### config.mk
export PLATFORM = asap7
export DESIGN_NAME = dmem_arbiter
export DESIGN_NICKNAME = d
export VERILOG_FILES = /design/src/rtl/dmem_arbiter_pkg.sv /design/src/rtl/dmem_arbiter_pick.sv /design/src/rtl/dmem_arbiter.sv
export SDC_FILE = /design/constraint.sdc
export NUM_CORES = 1
export LEC_CHECK = 0
export ABC_AREA = 1
export BUFFER_PORTS_ARGS = -buffer_cell BUFx2_ASAP7_75t_R
export CAP_MARGIN = 20
export CORE_MARGIN = 1.2
export CORE_UTILIZATION = 40
export CORNER = BC
export DETAILED_ROUTE_END_ITERATION = 12
export GPL_ROUTABILITY_DRIVEN = 0
export GPL_TIMING_DRIVEN = 0
export PLACE_DENSITY = 0.8
export SLEW_MARGIN = 20
export SYNTH_ARGS = -nofsm -noshare
export SYNTH_HDL_FRONTEND = slang
export SYNTH_SLANG_ARGS = --single-unit
### constraint.sdc
# times in ps, capacitances in fF
create_clock -name clk -period 312 [get_ports clk]
set_input_delay 62.4 -clock clk [delete_from_list [all_inputs] [get_ports clk]]
set_output_delay 62.4 -clock clk [all_outputs]
set_load 1 [all_outputs]
### src/rtl/dmem_arbiter_pkg.sv
// Shared types for the data-memory arbiter: request bundle, FSM states, one-hot helper.
package dmem_arbiter_pkg;

  typedef logic [31:0] u32_t;
  typedef logic [3:0]  wrstb_t;

  localparam int DMEM_AW = 10;

  typedef struct packed {
    u32_t   addr;
    u32_t   wrdata;
    wrstb_t wrstb;
  } mem_req_t;

  typedef enum logic {ARB_IDLE, ARB_RESP} arb_state_t;

  // Index of the set bit in a one-hot vector of up to four requesters.
  function automatic int onehot_idx(input logic [3:0] oh);
    int idx;
    idx = 0;
    for (int i = 0; i < 4; i++) begin
      if (oh[i]) idx = i;
    end
    return idx;
  endfunction

endpackage

### src/rtl/dmem_arbiter_pick.sv
// Combinational one-hot picker: first valid port found scanning upward from rr_ptr (with wrap).
module arb_pick #(
  parameter int N_REQ = 2,
  parameter int PTR_W = 1
) (
  input  logic [N_REQ-1:0] valid,
  input  logic [PTR_W-1:0] rr_ptr,
  output logic [N_REQ-1:0] grant
);

  logic [PTR_W-1:0] idx;
  logic             found;

  always_comb begin
    grant = '0;
    found = 1'b0;
    idx   = '0;
    for (int i = 0; i < N_REQ; i++) begin
      idx = PTR_W'((int'(rr_ptr) + i) % N_REQ);
      if (!found && valid[idx]) begin
        grant[idx] = 1'b1;
        found      = 1'b1;
      end
    end
  end

endmodule

### src/rtl/dmem_arbiter.sv
// Single-port dmem arbiter with one-cycle response routing; fixed priority by default,
// round-robin when DMEM_ARB_RR_EN is defined.
module dmem_arbiter
  import dmem_arbiter_pkg::*;
#(
  parameter int N_REQ  = 2,
  parameter int ADDR_W = 32
) (
  input  logic                    clk,
  input  logic                    rst_n,
  input  logic [N_REQ-1:0]        req_valid,
  output logic [N_REQ-1:0]        req_ready,
  input  logic [N_REQ*ADDR_W-1:0] req_addr,
  input  logic [N_REQ*32-1:0]     req_wrdata,
  input  logic [N_REQ*4-1:0]      req_wrstb,
  output logic [N_REQ-1:0]        rsp_valid,
  output logic [31:0]             rsp_rddata,
  output logic [31:0]             mem_addr,
  output logic [31:0]             mem_wrdata,
  output logic [3:0]              mem_wrstb,
  input  logic [31:0]             mem_rddata
);

  localparam int PTR_W = (N_REQ > 1) ? $clog2(N_REQ) : 1;

  logic [N_REQ-1:0] grant;
  logic [N_REQ-1:0] owner;
  logic [PTR_W-1:0] rr_ptr;
  mem_req_t         win;
  u32_t             held_addr;
  u32_t             held_wrdata;
  arb_state_t       state;
  arb_state_t       state_nxt;
  logic             any_grant;

`ifdef DMEM_ARB_RR_EN
  logic [3:0]       grant4;
  logic [PTR_W-1:0] rr_nxt;

  always_comb begin
    grant4              = '0;
    grant4[N_REQ-1:0]   = grant;
    rr_nxt              = PTR_W'((onehot_idx(grant4) + 1) % N_REQ);
  end

  always_ff @(posedge clk) begin
    if (!rst_n)         rr_ptr <= '0;
    else if (any_grant) rr_ptr <= rr_nxt;
  end
`else
  assign rr_ptr = '0;
`endif

  // Requests are masked during reset so nothing is granted while rst_n is low.
  arb_pick #(.N_REQ(N_REQ), .PTR_W(PTR_W)) u_pick (
    .valid  (req_valid & {N_REQ{rst_n}}),
    .rr_ptr (rr_ptr),
    .grant  (grant)
  );

  assign any_grant = |grant;
  assign req_ready = grant;

  always_comb begin
    win = '0;
    for (int i = 0; i < N_REQ; i++) begin
      if (grant[i]) begin
        win.addr   = u32_t'(req_addr[i*ADDR_W +: ADDR_W]);
        win.wrdata = req_wrdata[i*32 +: 32];
        win.wrstb  = req_wrstb[i*4 +: 4];
      end
    end
  end

  // Address/data hold their last granted value when idle to avoid toggling the memory pins.
  always_ff @(posedge clk) begin
    if (!rst_n) begin
      held_addr   <= '0;
      held_wrdata <= '0;
    end else if (any_grant) begin
      held_addr   <= win.addr;
      held_wrdata <= win.wrdata;
    end
  end

  assign mem_addr   = any_grant ? win.addr   : held_addr;
  assign mem_wrdata = any_grant ? win.wrdata : held_wrdata;
  assign mem_wrstb  = win.wrstb;

  always_ff @(posedge clk) begin
    if (!rst_n) begin
      state <= ARB_IDLE;
      owner <= '0;
    end else begin
      state <= state_nxt;
      owner <= grant;
    end
  end

  always_comb begin
    state_nxt = any_grant ? ARB_RESP : ARB_IDLE;
    rsp_valid = '0;
    if (state == ARB_RESP && rst_n) rsp_valid = owner;
  end

  assign rsp_rddata = mem_rddata;

endmodule

==> results of run 1 <==
## worst max-delay path: cells and delay by family
kind	cells	cell delay [ps]
AO/OA/AOI/OAI	1	15
AND/OR/NAND/NOR	3	36
buffers and inverters	4	76
## stage by stage
step	util	total power, µW	cell area [µm²]	hold slack, ps	cells
after global placement	0.541	627	85.3	48.6	927
after floorplan	-	528	65.0	47.9	593
after detailed placement	0.541	629	85.3	48.9	927
after CTS	0.554	899	87.3	26.8	943
final	0.554	891	87.3	28.7	943
after global routing	0.554	920	87.3	26.0	943
## metal layers
| metal | GRT usage | share of wire | vias to the layer above |
|---|---|---|---|
| M7 | 0 | 0 | - |
| M6 | 0 | 0 | 0 |
| M1 | - | - | 2231 |
| M2 | 0.163 | 0.36 | 2415 |
| M4 | 0.0490 | 0.14 | 164 |
| M5 | 0.0561 | 0.11 | 2 |
| M3 | 0.136 | 0.39 | 367 |
## sequential cells by signal (all words and copies together) (netlist names)
register     count
held_addr       32
held_wrdata     32
owner            2
state            1
## power groups by stage
stage,combinational [µW],sequential (µW),clock (µW)
after floorplan,166,363,0
after global placement,264,363,0
after detailed placement,266,363,0
after CTS,267,352,280
after global routing,278,352,290
final,263,352,276
## final timing paths
path,cells past startpoint,start,endpoint
setup / recovery,8,req_valid[0],mem_wrdata[25]
hold / removal,2,req_valid[0],owner[1]
setup reg to reg,3,held_wrdata[7],held_wrdata[7]
hold reg to reg,3,held_addr[27],held_addr[27]
## cell usage after synthesis
master	number	area [µm²]
INVx1_ASAP7_75t_R	135	5.90
NOR2x2_ASAP7_75t_R	1	0.146
BUFx12f_ASAP7_75t_R	5	1.31
AO22x1_ASAP7_75t_R	4	0.525
NOR2x1_ASAP7_75t_R	65	5.69
DFFHQNx1_ASAP7_75t_R	67	19.5
NAND2x1_ASAP7_75t_R	118	10.3
BUFx2_ASAP7_75t_R	44	3.21
NAND2x2_ASAP7_75t_R	12	1.75
BUFx4f_ASAP7_75t_R	4	0.467
AND3x1_ASAP7_75t_R	2	0.175
AND2x4_ASAP7_75t_R	1	0.146
AOI21x1_ASAP7_75t_R	128	14.9
BUFx6f_ASAP7_75t_R	4	0.583
BUFx3_ASAP7_75t_R	3	0.262
## layout make-up
cell class	instances	area share
Buffer	60	0.0668
Clock buffer	14	0.0217
Multi-Input combinational cell	331	0.386
Tap cell	92	0.0307
Timing Repair Buffer	242	0.202
Sequential cell	67	0.224
Clock inverter	2	0.00167
Inverter	135	0.0676
## cell families (layout without fill, tap and decap cells)
group / count (synthesis) / in the layout / share of synthesized area
AOI/OAI and AO/OA: 132 / 132 / 0.238
DFF: 67 / 67 / 0.301
and+or+nand+nor: 199 / 199 / 0.281
buffers and inverters: 195 / 453 / 0.181
==> impl_summary.txt, run 1 <==
----------------------------------------------------
[Layout]
  Sequential cell area ... 19.5 µm²
  Area added between synthesis and finish ... 34.4%
  Commonest cells after routing, fill and taps aside ... BUFx2_ASAP7_75t_R (287), INVx1_ASAP7_75t_R (135), AOI21x1_ASAP7_75t_R (128), NAND2x1_ASAP7_75t_R (118), DFFHQNx1_ASAP7_75t_R (67)
  Total area of multi-input combinational cells ... 33.7 µm²
  Share of post-route cells with drive strength above 1 ... 0.390
  Most common library cell in the layout ignoring fill and taps ... BUFx2_ASAP7_75t_R
  Final #Nets ... 1018
  Fillcell total ... 876
  Number of diodes added for antenna fixing ... 0

[Timing]
  Clock tree skew after final layout ... 0 ps
  Pins over their slew limit ... 0
  Least setup slack across all paths after layout ... 54.9 ps
  Final worst path period share ... 0.824
  Shortest clock period the worst path allows after layout ... 257 ps
  Final-report setup violation count ... 0
  Hold violation total from the final report ... 0
  Actual slew at the worst max-slew pin ... 74.3 ps
  Fin Setup TNS ... 0 ps
  Worst relative slew slack ... 0.768
  Fmax ... 3.89 GHz
  Unrepaired setup endpoints after global routing ... no

[Floorplan]
  Boundary pin count ... 276
  Starting Density ... 0.412
  Number of placement rows ... 46
  Area of the core ... 158 µm²
  X dimension of the die ... 15.1 µm
  Die area ... 229 µm²
  Die Y ... 15.1 µm

[Synthesis]
  Average cell area after synthesis ... 0.110 µm²
  Number of nets in the synthesized netlist ... 765
  Count of yosys warnings during synthesis ... 1
  Instance count of the mapped netlist ... 593
  Register area share after synthesis ... 0.301
  Post-Syn Area ... 65.0 µm²
  Count of distinct cell types in the synthesized netlist ... 15
  Flip-flop and latch count after synthesis ... 67

[Power and ir drop]
  Net switching power of the design ... 264 µW
  Leakage ... 0.0512 µW
  Switching share of total power ... 0.297
  Pwr dens ... 10200 nW/µm²
  Clock Power Share ... 0.310
  Int Power ... 626 µW
  Sequential share of power ... 0.395
  Worst ir drop on vdd ... 0.00402 V
  Combinational share of power ... 0.295

[CTS]
  Clk slew on worst S/H paths ... 16 ps
  CTS root buf ... BUFx4_ASAP7_75t_R
  CTS tree ... done
  Hold-fix buffers at CTS ... 0
  Clk buf depth ... 2
  Quantity of gates resized following cts ... 0
  Number of buffers created by CTS ... 9
  Setup repair bufs after CTS ... 0
  Deepest level of the CTS H-tree ... 3
  Clock latency reported for the late side of the worst-skew pair ... 47 ps
  Clock sink total ... 67

[Setup path]
  Maximum fanout encountered on the critical timing path ... 10
  Startpoint types ... input pin
  Required @ worst endpoint ... 250 ps
  Critical path's slowest cell ... BUFx3_ASAP7_75t_R
  Data arrival, critical path ... 195 ps
  Ordered cell list for the critical path ... BUFx2 -> NAND2x2 -> BUFx6f -> BUFx3 -> NOR2x1 -> AOI21x1 -> NAND2x1 -> BUFx2
  Critical path capture point type ... output port
  Most Frequent Cell on Critical Path ... BUFx2_ASAP7_75t_R
  FF-to-FF setup slack ... 237 ps
  Max stage delay on crit path ... 25 ps
  Critical path type ... in -> out

[Drt]
  Routed length on M3 ... 585 µm
  WL M2 ... 552 µm
  Routed WL ... 1.52 mm
  Average wire length per cell after detail routing ... 1.61 µm
  Vias per Instance ... 5.49
  Initial DRC Count ... 56
  Initial DRT Pass Iterations ... 4
  Remaining antenna violation count after routing ... 0
  Via count of the routed design ... 5179
  M4 Wirelength ... 208 µm
  DRC Markers ... 0

[Global routing]
  Tot GR Track Use ... 0.0811
  Congestion Overflow GR ... 0
  Maximum number of pins on one net before global-route repair ... 12
  Global-route wire length before repair ... 2.36 mm
  Vias in the first global route ... 5174

[Hold path]
  Class of the tightest hold or removal check ... in -> reg

[Placement]
  Worst slack, placed ... 54.3 ps
  PortBufs ... 242
  HPWL Detailed ... 1.29 mm

[Job]
  Max capacitance violation total ... 0

[Outcome]
  Outcome ... complete, no violations

----------------------------------------------------
No activity file was read; power rests on OpenSTA's default activity.
==> run 2: changes to the inputs <==
ABC_AREA = 0   (was 1)
clock period = 230 ps   (was 312 ps; I/O delays follow)
==> impl_summary.txt, run 2 <==
----------------------------------------------------
[Layout]
  Number of diodes added for antenna fixing ... 0 (unchanged)
  Commonest cells after routing, fill and taps aside ... BUFx2_ASAP7_75t_R (299), OA21x2_ASAP7_75t_R (132), OAI21x1_ASAP7_75t_R (129), NAND2x1_ASAP7_75t_R (129), DFFHQNx1_ASAP7_75t_R (67) (was BUFx2_ASAP7_75t_R (287), INVx1_ASAP7_75t_R (135), AOI21x1_ASAP7_75t_R (128), NAND2x1_ASAP7_75t_R (118), DFFHQNx1_ASAP7_75t_R (67))
  Final #Nets ... 1125 (was 1018)
  Most common library cell in the layout ignoring fill and taps ... BUFx2_ASAP7_75t_R (unchanged)
  Largest regs ... held_addr (32), held_wrdata (32), owner (2) (unchanged)
  Area added between synthesis and finish ... 28.3% (was 34.4%)
  Share of post-route cells with drive strength above 1 ... 0.584 (was 0.390)

[Drt]
  Routed WL ... 2.38 mm (was 1.52 mm)
  Average wire length per cell after detail routing ... 2.24 µm (was 1.61 µm)
  Remaining antenna violation count after routing ... 0 (unchanged)
  Initial DRT Pass Iterations ... 4 (unchanged)
  Via count of the routed design ... 7257 (was 5179)
  Vias per Instance ... 6.83 (was 5.49)
  Initial DRC Count ... 96 (was 56)
  DRC Markers ... 0 (unchanged)

[Global routing]
  Vias in the first global route ... 6899 (was 5174)
  Maximum number of pins on one net before global-route repair ... 13 (was 12)
  Global-route wire length before repair ... 3.59 mm (was 2.36 mm)
  Tot GR Track Use ... 0.100 (was 0.0811)
  Congestion Overflow GR ... 0 (unchanged)

[Power and ir drop]
  Worst ir drop on vdd ... 0.00584 V (was 0.00402 V)
  Clock Power Share ... 0.326 (was 0.310)
  Pwr dens ... 14200 nW/µm² (was 10200 nW/µm²)
  Combinational share of power ... 0.346 (was 0.295)
  Switching share of total power ... 0.301 (was 0.297)
  Int Power ... 1050 µW (was 626 µW)
  Net switching power of the design ... 453 µW (was 264 µW)
  Leakage ... 0.0611 µW (was 0.0512 µW)
  Sequential share of power ... 0.328 (was 0.395)

[Setup path]
  Critical path type ... in -> out (unchanged)
  Critical path's slowest cell ... BUFx3_ASAP7_75t_R (unchanged)
  Data arrival, critical path ... 169 ps (was 195 ps)
  Critical path capture point type ... output port (unchanged)
  Maximum fanout encountered on the critical timing path ... 10 (unchanged)
  Required @ worst endpoint ... 184 ps (was 250 ps)
  Startpoint types ... input pin (unchanged)
  Worst setup path startpoint ... req_valid[0] (unchanged)
  Max stage delay on crit path ... 22 ps (was 25 ps)
  Ordered cell list for the critical path ... BUFx2 -> BUFx6f -> INVx4 -> BUFx3 -> AND3x1 -> OA21x2 -> BUFx2 (was BUFx2 -> NAND2x2 -> BUFx6f -> BUFx3 -> NOR2x1 -> AOI21x1 -> NAND2x1 -> BUFx2)
  Reg-to-reg critical path startpoint ... held_wrdata[4] (was held_wrdata[7])
  Most Frequent Cell on Critical Path ... BUFx2_ASAP7_75t_R (unchanged)

[Floorplan]
  Die Y ... 16.8 µm (was 15.1 µm)
  Area of the core ... 201 µm² (was 158 µm²)
  X dimension of the die ... 16.8 µm (was 15.1 µm)
  Starting Density ... 0.411 (was 0.412)
  Die area ... 281 µm² (was 229 µm²)
  Number of placement rows ... 52 (was 46)
  Boundary pin count ... 276 (unchanged)

[Synthesis]
  Top FF cell, synth ... DFFHQNx1_ASAP7_75t_R (unchanged)
  Share of synthesized flip-flops with an asynchronous set or reset ... 0 (unchanged)
  Average cell area after synthesis ... 0.118 µm² (was 0.110 µm²)
  Count of yosys warnings during synthesis ... 1 (unchanged)
  Count of distinct cell types in the synthesized netlist ... 15 (unchanged)
  Flip-flop and latch count after synthesis ... 67 (unchanged)
  Share of Yosys cell area claimed by the top area cell type ... 0.237 (was 0.301)
  Library cell with the highest instance count after synthesis ... OA21x2_ASAP7_75t_R (was INVx1_ASAP7_75t_R)
  Number of nets in the synthesized netlist ... 872 (was 765)
  Area leader, netlist ... DFFHQNx1_ASAP7_75t_R (unchanged)
  Top cells by area in the synthesized netlist ... DFFHQNx1_ASAP7_75t_R (24%), OAI21x1_ASAP7_75t_R (18%), OA21x2_ASAP7_75t_R (16%) (was DFFHQNx1_ASAP7_75t_R (30%), AOI21x1_ASAP7_75t_R (23%), NAND2x1_ASAP7_75t_R (16%))
  Most common library cells after synthesis ... OA21x2_ASAP7_75t_R (132), NAND2x1_ASAP7_75t_R (129), OAI21x1_ASAP7_75t_R (129) (was INVx1_ASAP7_75t_R (135), AOI21x1_ASAP7_75t_R (128), NAND2x1_ASAP7_75t_R (118))
  Post-Syn Area ... 82.5 µm² (was 65.0 µm²)
  Register area share after synthesis ... 0.237 (was 0.301)
  Instance count of the mapped netlist ... 700 (was 593)

[CTS]
  CTS tree ... done (unchanged)
  CTS root buf ... BUFx4_ASAP7_75t_R (unchanged)
  Clk slew on worst S/H paths ... 19 ps (was 16 ps)
  Number of buffers created by CTS ... 9 (unchanged)
  Clk buf depth ... 2 (unchanged)
  Clock latency reported for the late side of the worst-skew pair ... 47 ps (about the same)
  Deepest level of the CTS H-tree ... 3 (unchanged)
  Setup repair bufs after CTS ... 0 (unchanged)
  Quantity of gates resized following cts ... 0 (unchanged)
  Hold-fix buffers at CTS ... 0 (unchanged)
  Clock sink total ... 67 (unchanged)

[Timing]
  Fmax ... 4.66 GHz
  Fin Setup TNS ... 0 ps (unchanged)
  Worst relative slew slack ... 0.877 (was 0.768)
  Pins over their slew limit ... 0 (unchanged)
  Hold violation total from the final report ... 0 (unchanged)
  Final-report setup violation count ... 0 (unchanged)
  Least setup slack across all paths after layout ... 15.3 ps (was 54.9 ps)
  Unrepaired setup endpoints after global routing ... no (unchanged)
  Actual slew at the worst max-slew pin ... 39.5 ps (was 74.3 ps)
  Shortest clock period the worst path allows after layout ... 215 ps
  Clock tree skew after final layout ... 0 ps (unchanged)
  Final worst path period share ... 0.933

[Job]
  Max capacitance violation total ... 0 (unchanged)

[Hold path]
  Startpoint of the tightest hold check path ... req_addr[14] (was req_valid[0])
  Class of the tightest hold or removal check ... in -> reg (unchanged)

[Placement]
  HPWL Detailed ... 1.90 mm (was 1.29 mm)
  PortBufs ... 242 (unchanged)
  Worst slack, placed ... 15.6 ps (was 54.3 ps)

[Outcome]
  Outcome ... complete, no violations (unchanged)

----------------------------------------------------
run 2: cell type report:
class | count | area [µm²]
plain buffers | 98 | 9.62
well taps | 104 | 3.03
fillers | 1100 | 95.0
flip-flops and latches | 67 | 19.5
clock buffers | 14 | 2.54
inverters | 67 | 2.97
multi-input cells | 468 | 50.4
clock inverters | 2 | 0.175
repair buffers | 242 | 17.6
run 2: critical path, delay by kind of cell:
family / cells / cell delay, ps
buf+inv: 5 / 81
simple gates: 1 / 20
compound gates: 1 / 15
run 2: worst paths after layout:
kind,depth (start not counted),end,slack [ps]
min,3,held_addr[14],23
min reg2reg,2,held_wrdata[23],50
max,7,mem_wrstb[3],15
max reg2reg,2,held_wrdata[4],152
run 2: power by group through the flow:
| stage | clock network (µW) | registers, µW | logic, µW |
|---|---|---|---|
| 3_5_place_dp | 0 | 508 | 524 |
| 6_report | 491 | 493 | 522 |
| 5_1_grt | 507 | 495 | 545 |
| 3_3_place_gp | 0 | 508 | 521 |
| 4_1_cts | 494 | 494 | 525 |
| 2_1_floorplan | 0 | 506 | 357 |
run 2: cell families (layout without fill, tap and decap cells):
group,after synthesis,count (layout),synth area share
compound gates,325,325,0.459
buf+inv,165,423,0.153
flops,67,67,0.237
simple gates,143,143,0.152
run 2: metrics by stage:
| stage | cells | utilization | total power [µW] | hold slack, ps | area [µm²] |
|---|---|---|---|---|---|
| 4_1_cts | 1062 | 0.527 | 1510 | 20.8 | 106 |
| 6_report | 1062 | 0.527 | 1510 | 22.6 | 106 |
| 3_3_place_gp | 1046 | 0.513 | 1030 | 49.9 | 103 |
| 2_1_floorplan | 700 | - | 864 | 49.2 | 82.5 |
| 3_5_place_dp | 1046 | 0.513 | 1030 | 50.2 | 103 |
| 5_1_grt | 1062 | 0.527 | 1550 | 19.6 | 106 |
run 2: metal layers:
| metal | part of all wire | routed length (µm) | track usage |
|---|---|---|---|
| M5 | 0.065 | 154 | 0.0448 |
| M6 | 0 | 0 | 0 |
| M7 | 0 | 0 | 0 |
| M4 | 0.13 | 300 | 0.0452 |
| M2 | 0.37 | 890 | 0.218 |
| M3 | 0.44 | 1040 | 0.185 |
==> run 3: changes to the inputs <==
CAP_MARGIN = 10   (was 20)
CORE_UTILIZATION = 45   (was 40)
PLACE_DENSITY = 0.87   (was 0.8)
==> impl_summary.txt, run 3 (synthesized netlist as in run 2, its figures left out) <==
----------------------------------------------------
[Timing]
  Fmax ... 4.64 GHz (was 4.66 GHz)
  Final-report setup violation count ... 0 (unchanged)
  Clock tree skew after final layout ... 0 ps (unchanged)
  Pins over their slew limit ... 0 (unchanged)
  Actual slew at the worst max-slew pin ... 38.8 ps (was 39.5 ps)
  Final worst path period share ... 0.937 (was 0.933)
  Fin Setup TNS ... 0 ps (unchanged)
  Shortest clock period the worst path allows after layout ... 216 ps (was 215 ps)
  Worst relative slew slack ... 0.879 (was 0.877)
  Unrepaired setup endpoints after global routing ... no (unchanged)
  Hold violation total from the final report ... 0 (unchanged)

[Setup path]
  FF-to-FF setup slack ... 151 ps (was 152 ps)
  Required @ worst endpoint ... 184 ps (about the same)
  Max stage delay on crit path ... 21 ps (was 22 ps)
  Critical path type ... in -> out (unchanged)
  Ordered cell list for the critical path ... BUFx2 -> BUFx6f -> BUFx12f -> BUFx12f -> OAI21x1 -> AO22x2 -> BUFx2 (was BUFx2 -> BUFx6f -> INVx4 -> BUFx3 -> AND3x1 -> OA21x2 -> BUFx2)
  Critical path capture point type ... output port (unchanged)
  Data arrival, critical path ... 170 ps (was 169 ps)
  Maximum fanout encountered on the critical timing path ... 10 (unchanged)
  Top cell family by delay on the critical path ... buffers and inverters (unchanged)
  Startpoint types ... input pin (unchanged)
  Worst path bufs/invs ... 5 (unchanged)
  Critical path's slowest cell ... BUFx12f_ASAP7_75t_R (was BUFx3_ASAP7_75t_R)

[CTS]
  Deepest level of the CTS H-tree ... 3 (unchanged)
  CTS tree ... done (unchanged)
  Clock sink total ... 67 (unchanged)
  Clk slew on worst S/H paths ... 18 ps (was 19 ps)
  Number of buffers created by CTS ... 9 (unchanged)
  Setup repair bufs after CTS ... 0 (unchanged)
  CTS root buf ... BUFx4_ASAP7_75t_R (unchanged)
  Hold-fix buffers at CTS ... 0 (unchanged)
  Quantity of gates resized following cts ... 0 (unchanged)
  Clk buf depth ... 2 (unchanged)
  Clock latency reported for the late side of the worst-skew pair ... 47 ps (about the same)

[Global routing]
  Vias in the first global route ... 7059 (was 6899)
  Tot GR Track Use ... 0.109 (was 0.100)
  Maximum number of pins on one net before global-route repair ... 12 (was 13)
  Congestion Overflow GR ... 0 (unchanged)
  Global-route wire length before repair ... 3.50 mm (was 3.59 mm)

[Drt]
  WL M2 ... 805 µm (was 890 µm)
  Initial DRT Pass Iterations ... 2 (was 4)
  Routed length on M3 ... 1.01 mm (was 1.04 mm)
  Vias per Instance ... 6.85 (was 6.83)
  Remaining antenna violation count after routing ... 0 (unchanged)
  M4 Wirelength ... 341 µm (was 300 µm)
  Via count of the routed design ... 7233 (was 7257)
  DRC Markers ... 0 (unchanged)
  Initial DRC Count ... 124 (was 96)
  Average wire length per cell after detail routing ... 2.19 µm (was 2.24 µm)
  Routed WL ... 2.32 mm (was 2.38 mm)

[Layout]
  End-of-flow core utilization ... 0.589 (was 0.527)
  Most common library cell in the layout ignoring fill and taps ... BUFx2_ASAP7_75t_R (unchanged)
  Final #Nets ... 1125 (unchanged)
  Commonest cells after routing, fill and taps aside ... BUFx2_ASAP7_75t_R (299), OA21x2_ASAP7_75t_R (132), OAI21x1_ASAP7_75t_R (129), NAND2x1_ASAP7_75t_R (129), DFFHQNx1_ASAP7_75t_R (67) (unchanged)
  Number of diodes added for antenna fixing ... 0 (unchanged)
  Area added between synthesis and finish ... 27.1% (was 28.3%)
  Share of post-route cells with drive strength above 1 ... 0.584 (unchanged)
  Largest regs ... held_addr (32), held_wrdata (32), owner (2) (unchanged)

[Floorplan]
  Area of the core ... 178 µm² (was 201 µm²)
  Number of placement rows ... 49 (was 52)
  Die Y ... 15.9 µm (was 16.8 µm)
  Starting Density ... 0.464 (was 0.411)
  Die area ... 254 µm² (was 281 µm²)
  Boundary pin count ... 276 (unchanged)
  X dimension of the die ... 15.9 µm (was 16.8 µm)

[Outcome]
  Outcome ... complete, no violations (unchanged)

[Power and ir drop]
  Worst ir drop on vdd ... 0.00448 V (was 0.00584 V)
  Pwr dens ... 13000 nW/µm² (was 14200 nW/µm²)
  Leakage ... 0.0602 µW (was 0.0611 µW)

[Placement]
  HPWL Detailed ... 1.85 mm (was 1.90 mm)
  PortBufs ... 242 (unchanged)

[Hold path]
  Class of the tightest hold or removal check ... in -> reg (unchanged)

[Job]
  Max capacitance violation total ... 0 (unchanged)

----------------------------------------------------
==> run 3: worst paths after layout <==
check / start / endpoint / cells after the start
setup / recovery: req_valid[0] / mem_addr[27] / 7
hold / removal: req_wrdata[10] / held_wrdata[10] / 3
setup reg to reg: held_wrdata[9] / held_wrdata[9] / 2
hold reg to reg: held_addr[15] / held_addr[15] / 2
==> run 3: worst reg2reg max path, stage delays in order (launching register included) <==
cell and delay, ps:
DFFHQNx1_ASAP7_75t_R 44, OAI21x1_ASAP7_75t_R 13, OA21x2_ASAP7_75t_R 17
==> run 3: final cells by class <==
| cell class | instances | area (µm²) |
|---|---|---|
| buffer | 98 | 9.62 |
| timing repair buffer | 242 | 17.6 |
| fill | 987 | 73.0 |
| sequential | 67 | 19.5 |
| tap | 98 | 2.86 |
| clock buffer | 14 | 1.69 |
| multi-input combinational | 468 | 50.4 |
| clock inverter | 2 | 0.175 |
| inverter | 67 | 2.97 |
==> run 3: metal layers <==
metal  share of wire  global-route usage
M2              0.35               0.235
M3              0.44               0.201
M4              0.15              0.0519
M5             0.069              0.0465
M6                 0                   0
M7                 0                   0
==> run 3: report_power, final <==
| part | internal, µW | switching [µW] |
|---|---|---|
| Combinational | 278 | 243 |
| Clock | 183 | 169 |
| Sequential | 470 | 24.4 |
| Total | 931 | 436 |
==> run 3: stage by stage <==
step | hold slack (ps) | instance area (µm²) | std cells | worst slack, ps | total power [µW]
after global placement | 49.9 | 103 | 1040 | 18.4 | 1030
after detailed placement | 50.1 | 103 | 1040 | 18.6 | 1030
after CTS | 21.9 | 105 | 1056 | 17.9 | 1370
after floorplan | 49.2 | 82.5 | 700 | 60.0 | 864
after global routing | 20.1 | 105 | 1056 | 11.1 | 1410
final | 23.5 | 105 | 1056 | 14.4 | 1370
